### src/rtl/uart_fifo_bridge.sv
// CPU <-> UART byte bridge: independent first-word-fall-through TX and RX FIFOs.
// Latency: a pushed byte reaches the FIFO head one cycle after its push edge.
// Backpressure: ready = FIFO not full. A full TX FIFO refuses writes. A full RX FIFO drops the byte and sets sticky rx_overflow.
// Optional occupancy and drop-count outputs exist only when UART_FIFO_STATUS_EN is defined.

module uart_fifo_bridge_fifo #(
    parameter int DEPTH = 8,
    parameter int WIDTH = 8
) (
    input  logic                     clk,
    input  logic                     reset,
    input  logic                     push_vld,
    input  logic [WIDTH-1:0]         push_dat,
    output logic                     push_rdy,
    output logic                     pop_vld,
    output logic [WIDTH-1:0]         pop_dat,
    input  logic                     pop_rdy
`ifdef UART_FIFO_STATUS_EN
    ,
    output logic [$clog2(DEPTH):0]   count
`endif
);
    localparam int AW = $clog2(DEPTH);

    // The pointer MSB acts as a wrap bit. It separates the full state from the empty state when the addresses are equal.
    logic [AW:0]      wr_ptr;
    logic [AW:0]      rd_ptr;
    logic [WIDTH-1:0] mem [DEPTH];
    logic             empty;
    logic             full;
    logic             do_push;
    logic             do_pop;

    assign empty    = (wr_ptr == rd_ptr);
    assign full     = (wr_ptr[AW-1:0] == rd_ptr[AW-1:0]) && (wr_ptr[AW] != rd_ptr[AW]);
    assign push_rdy = !full;
    assign pop_vld  = !empty;
    assign do_push  = push_vld && !full;
    assign do_pop   = pop_rdy && !empty;
    assign pop_dat  = mem[rd_ptr[AW-1:0]];

`ifdef UART_FIFO_STATUS_EN
    assign count = wr_ptr - rd_ptr;
`endif

    always_ff @(posedge clk) begin
        if (reset) begin
            wr_ptr <= '0;
            rd_ptr <= '0;
        end else begin
            if (do_push) begin
                wr_ptr <= wr_ptr + 1'b1;
            end
            if (do_pop) begin
                rd_ptr <= rd_ptr + 1'b1;
            end
        end
    end

    // Storage is deliberately not reset. The reset pointers make stale entries invisible.
    always_ff @(posedge clk) begin
        if (do_push && !reset) begin
            mem[wr_ptr[AW-1:0]] <= push_dat;
        end
    end
endmodule

module uart_fifo_bridge #(
    parameter int DEPTH = 8,
    parameter int WIDTH = 8
) (
    input  logic                     CLK,
    input  logic                     reset,
    input  logic [WIDTH-1:0]         DataIn,
    input  logic                     DataInValid,
    output logic                     DataInReady,
    output logic [WIDTH-1:0]         DataOut,
    output logic                     DataOutValid,
    input  logic                     DataOutReady,
    output logic [WIDTH-1:0]         tx_data,
    output logic                     tx_valid,
    input  logic                     tx_ready,
    input  logic [WIDTH-1:0]         rx_data,
    input  logic                     rx_valid,
    output logic                     rx_ready,
    output logic                     rx_overflow
`ifdef UART_FIFO_STATUS_EN
    ,
    output logic [$clog2(DEPTH):0]   tx_count,
    output logic [$clog2(DEPTH):0]   rx_count,
    output logic [7:0]               rx_drop_cnt
`endif
);
    logic rx_drop;

    uart_fifo_bridge_fifo #(.DEPTH(DEPTH), .WIDTH(WIDTH)) tx_fifo (
        .clk      (CLK),
        .reset    (reset),
        .push_vld (DataInValid),
        .push_dat (DataIn),
        .push_rdy (DataInReady),
        .pop_vld  (tx_valid),
        .pop_dat  (tx_data),
        .pop_rdy  (tx_ready)
`ifdef UART_FIFO_STATUS_EN
        ,
        .count    (tx_count)
`endif
    );

    uart_fifo_bridge_fifo #(.DEPTH(DEPTH), .WIDTH(WIDTH)) rx_fifo (
        .clk      (CLK),
        .reset    (reset),
        .push_vld (rx_valid),
        .push_dat (rx_data),
        .push_rdy (rx_ready),
        .pop_vld  (DataOutValid),
        .pop_dat  (DataOut),
        .pop_rdy  (DataOutReady)
`ifdef UART_FIFO_STATUS_EN
        ,
        .count    (rx_count)
`endif
    );

    // The UART receiver cannot be stalled, so a byte that arrives while the RX FIFO is full is lost.
    assign rx_drop = rx_valid && !rx_ready;

    always_ff @(posedge CLK) begin
        if (reset) begin
            rx_overflow <= 1'b0;
        end else if (rx_drop) begin
            rx_overflow <= 1'b1;
        end
    end

`ifdef UART_FIFO_STATUS_EN
    always_ff @(posedge CLK) begin
        if (reset) begin
            rx_drop_cnt <= '0;
        end else if (rx_drop && (rx_drop_cnt != 8'hFF)) begin
            rx_drop_cnt <= rx_drop_cnt + 8'd1;
        end
    end
`endif
endmodule

### config.mk
export PLATFORM = ihp-sg13g2
export DESIGN_NAME = uart_fifo_bridge
export DESIGN_NICKNAME = d
export VERILOG_FILES = /design/src/rtl/uart_fifo_bridge.sv
export SDC_FILE = /design/constraint.sdc
export NUM_CORES = 1
export LEC_CHECK = 0
export BUFFER_PORTS_ARGS = -buffer_cell sg13g2_buf_2
export CELL_PAD_IN_SITES_DETAIL_PLACEMENT = 0
export CELL_PAD_IN_SITES_GLOBAL_PLACEMENT = 1
export CORE_ASPECT_RATIO = 1.25
export CORE_MARGIN = 22
export CORE_UTILIZATION = 52
export CTS_CLUSTER_SIZE = 4
export DETAILED_ROUTE_END_ITERATION = 12
export GPL_TIMING_DRIVEN = 0
export PLACE_DENSITY_LB_ADDON = 0.1
export SLEW_MARGIN = 20
export SYNTH_ARGS = -nofsm -noshare
export SYNTH_HDL_FRONTEND = slang
export SYNTH_SLANG_ARGS = --single-unit
### constraint.sdc
create_clock -name CLK -period 1.57 [get_ports CLK]
set_input_delay 0.314 -clock CLK [delete_from_list [all_inputs] [get_ports CLK]]
set_output_delay 0.314 -clock CLK [all_outputs]
set_load 0.02 [all_outputs]
==> impl_metrics.tcl <==
set metrics [dict create \
    reg2reg_slack_ps 160 \
    drt_iter0_markers 172 \
    taps 0 \
    power_density_mw_per_mm2 692.2 \
    fin_setup_tns_ps 0 \
    grt_pass1_vias 4747 \
    crit_path_end "DataOut[1]" \
    grt_max_degree 17 \
    fp-row-count 46 \
    vias 4423 \
    pwr-share-seq_pct 51.9 \
    end_kind "output port" \
    cts_tree "done" \
    p_sw_mw 1.988 \
    ir_drop_uv 5257 \
    final_common_cell "tiehi" \
    grt-ovfl-total 0 \
    hold_viol 0 \
    final_area_mm2 0.01673 \
    timing.rr.end "tx_fifo.mem[3][2]" \
    drive_gt1_share_pct 17.85 \
    synth_cells 500 \
    synth_warnings 1 \
    area_delta_synth_final_pct 26.90 \
    routed_via_density 5.804 \
    report.final.slew_viol_count 0 \
    tightest_slew_ps 329.5 \
    pwr-share-clk_pct 37.7 \
    post-route-drc-count 0 \
    cts-root-buf "buf_8" \
    clk_latency_ps 370 \
    track_usage_pct 7.448 \
    violations "max-fanout violations" \
    p_int_mw 9.595 \
    p_sw_share_pct 17.16 \
    layout_common_cells "151 x tiehi, 144 x mux2_1, 143 x dfrbpq_1" \
    startpoint_type "register" \
    first_pass_iters 4 \
    outcome "finished, violations left" \
    critPathMaxFanout 8 \
    drv_fanout 1 \
    n_antenna_cell 0 \
    dieArea_mm2 0.04139 \
    initial_utilization_pct 53.37 \
    cts_buffer_depth 3 \
    r2r_cells 8 \
    synth_ff_type "dfrbpq_1" \
    synth_seq_area_share_pct 56.10 \
    synth_seq_cells 151 \
    setup_viol 0 \
    combPwrFrac_pct 10.4 \
    clk_pin_slew_ps 30 \
    grt_pass1_wl_um 33950 \
    cp.arrival_ps 1240 \
    critPathKind "reg -> out" \
    cts.htree.levels 5 \
    dp.cells 688 \
    die_w_um 186.4 \
    stdcell_count 762 \
    dp.final_hpwl_um 15020 \
    syn_area_mm2 0.01319 \
    coreArea_mm2 0.02470 \
    clock_skew_ps 6.151 \
    timing.final.crit_share_pct 99.24 \
    syn_avg_cell_area_um2 26.37 \
    rsz0062_at_grt "true" \
    die_y_um 222.0 \
    final_nets 777 \
    drtAntennaViolNets 0 \
    hold_path_class "in -> reg" \
    finish.utilization_pct 67.73 \
    p_leak_nw 639.9 \
    antenna_found_initial 0 \
    hold_slack_ps 173.1 \
    gp_congestion 0.4782 \
    pin_count 43 \
    wl_um 22190 \
    cts.sinks 151 \
    hold_buffers 0 \
    relSlewSlack_pct 86.86 \
    fmax_ghz 0.6418 \
    wire_per_inst_um 29.12 \
    timing.rr.start "tx_fifo.rd_ptr[1]" \
    port_buffers 25 \
    cap_violations 0 \
    placed_area_mm2 0.01460 \
    finalCriticalPeriod_ps 1558 \
    critical_path_required_ps 1260 \
    yosysUniqueCellTypes 32 \
    cts_buffers 49 \
]
==> metal layers <==
| layer | track usage [%] | vias to the layer above | routed length, um |
|---|---|---|---|
| Metal5 | 0 | - | 15 |
| Metal3 | 10.15 | 78 | 8649 |
| Metal1 | - | 2339 | - |
| Metal2 | 20.31 | 2004 | 12750 |
| Metal4 | 0.5584 | 2 | 773 |
==> power groups by stage <==
stage	clock, mW	combinational (mW)	sequential [mW]
after global placement	0	1.08	6.02
final	4.37	1.20	6.01
after CTS	4.41	1.17	6.01
after global routing	4.60	1.31	6.04
after detailed placement	0	1.10	6.04
after floorplan	0	0.843	5.98
==> critical path, cell delays in order, from the launching register on <==
cell	delay [ps]
dfrbpq_2	230
buf_16	90
buf_16	80
mux4_1	220
mux2_2	160
buf_8	90
==> flip-flops by register name, indices dropped and copies added, names as in the netlist, named ones only <==
| register | cells |
|---|---|
| tx_fifo.wr_ptr | 4 |
| rx_overflow | 1 |
| rx_fifo.mem | 64 |
| rx_fifo.wr_ptr | 4 |
| rx_fifo.rd_ptr | 4 |
| tx_fifo.rd_ptr | 4 |
| tx_fifo.mem | 64 |
==> metrics by stage <==
step / setup WS, ps / total power [mW]
2_1_floorplan: 260.9 / 6.824
3_3_place_gp: -1.848 / 7.099
3_5_place_dp: -367.3 / 7.144
4_1_cts: -34.95 / 11.59
5_1_grt: -68.10 / 11.95
6_report: 11.92 / 11.58
==> worst min path at each step <==
stage | startpoint | depth (start not counted) | end | slack [ps]
global route | DataInValid | 3 | tx_fifo.wr_ptr[0] | 160
floorplan | rx_fifo.mem[4][0] | 1 | rx_fifo.mem[4][0] | 300
CTS | DataInValid | 3 | tx_fifo.wr_ptr[0] | 150
finish | reset | 3 | tx_fifo.rd_ptr[3] | 170
global placement | rx_overflow | 2 | rx_overflow | 270
detailed placement | rx_overflow | 2 | rx_overflow | 280
==> layout make-up <==
cell class / instances / area, um^2
timing repair buffer: 62 / 934.4
buffer: 48 / 687.7
clock buffer: 49 / 1504
clock inverter: 9 / 48.99
inverter: 11 / 74.39
sequential: 151 / 7412
tie: 151 / 1096
fill: 1080 / 7972
multi-input combinational: 281 / 4975
==> synthesized netlist by cell type, types with 6 or more instances <==
| cell type | count | area, um^2 |
|---|---|---|
| nand4_1 | 8 | 87.09 |
| mux4_1 | 32 | 1219 |
| nor2_1 | 9 | 65.32 |
| buf_1 | 25 | 181.4 |
| nand3_1 | 12 | 108.9 |
| a21oi_1 | 15 | 136.1 |
| dfrbpq_1 | 151 | 7397 |
| buf_8 | 8 | 188.7 |
| buf_4 | 16 | 232.2 |
| nand2_1 | 6 | 43.55 |
| and4_1 | 6 | 87.09 |
| o21ai_1 | 12 | 108.9 |
| or3_1 | 8 | 101.6 |
| mux2_1 | 146 | 2649 |
| inv_1 | 10 | 54.43 |
==> cells by family (layout without fill, tap and decap cells) <==
family / count (synthesis) / after routing / synth area share [%]
buffers and inverters: 67 / 179 / 6.151
other: 1 / 151 / 0.05504
multiplexers: 178 / 178 / 29.34
AND/OR/NAND/NOR: 63 / 63 / 5.105
XOR/XNOR: 10 / 10 / 1.101
flip-flops: 151 / 151 / 56.10
AO/OA/AOI/OAI: 30 / 30 / 2.147
==> timing repair <==
item,4_1_cts,5_1_grt
setup buffers,16,8
setup endpoints to repair,76,19
pin swaps,4,5
gates resized for setup,57,14
(Power assumes the default switching activity.)
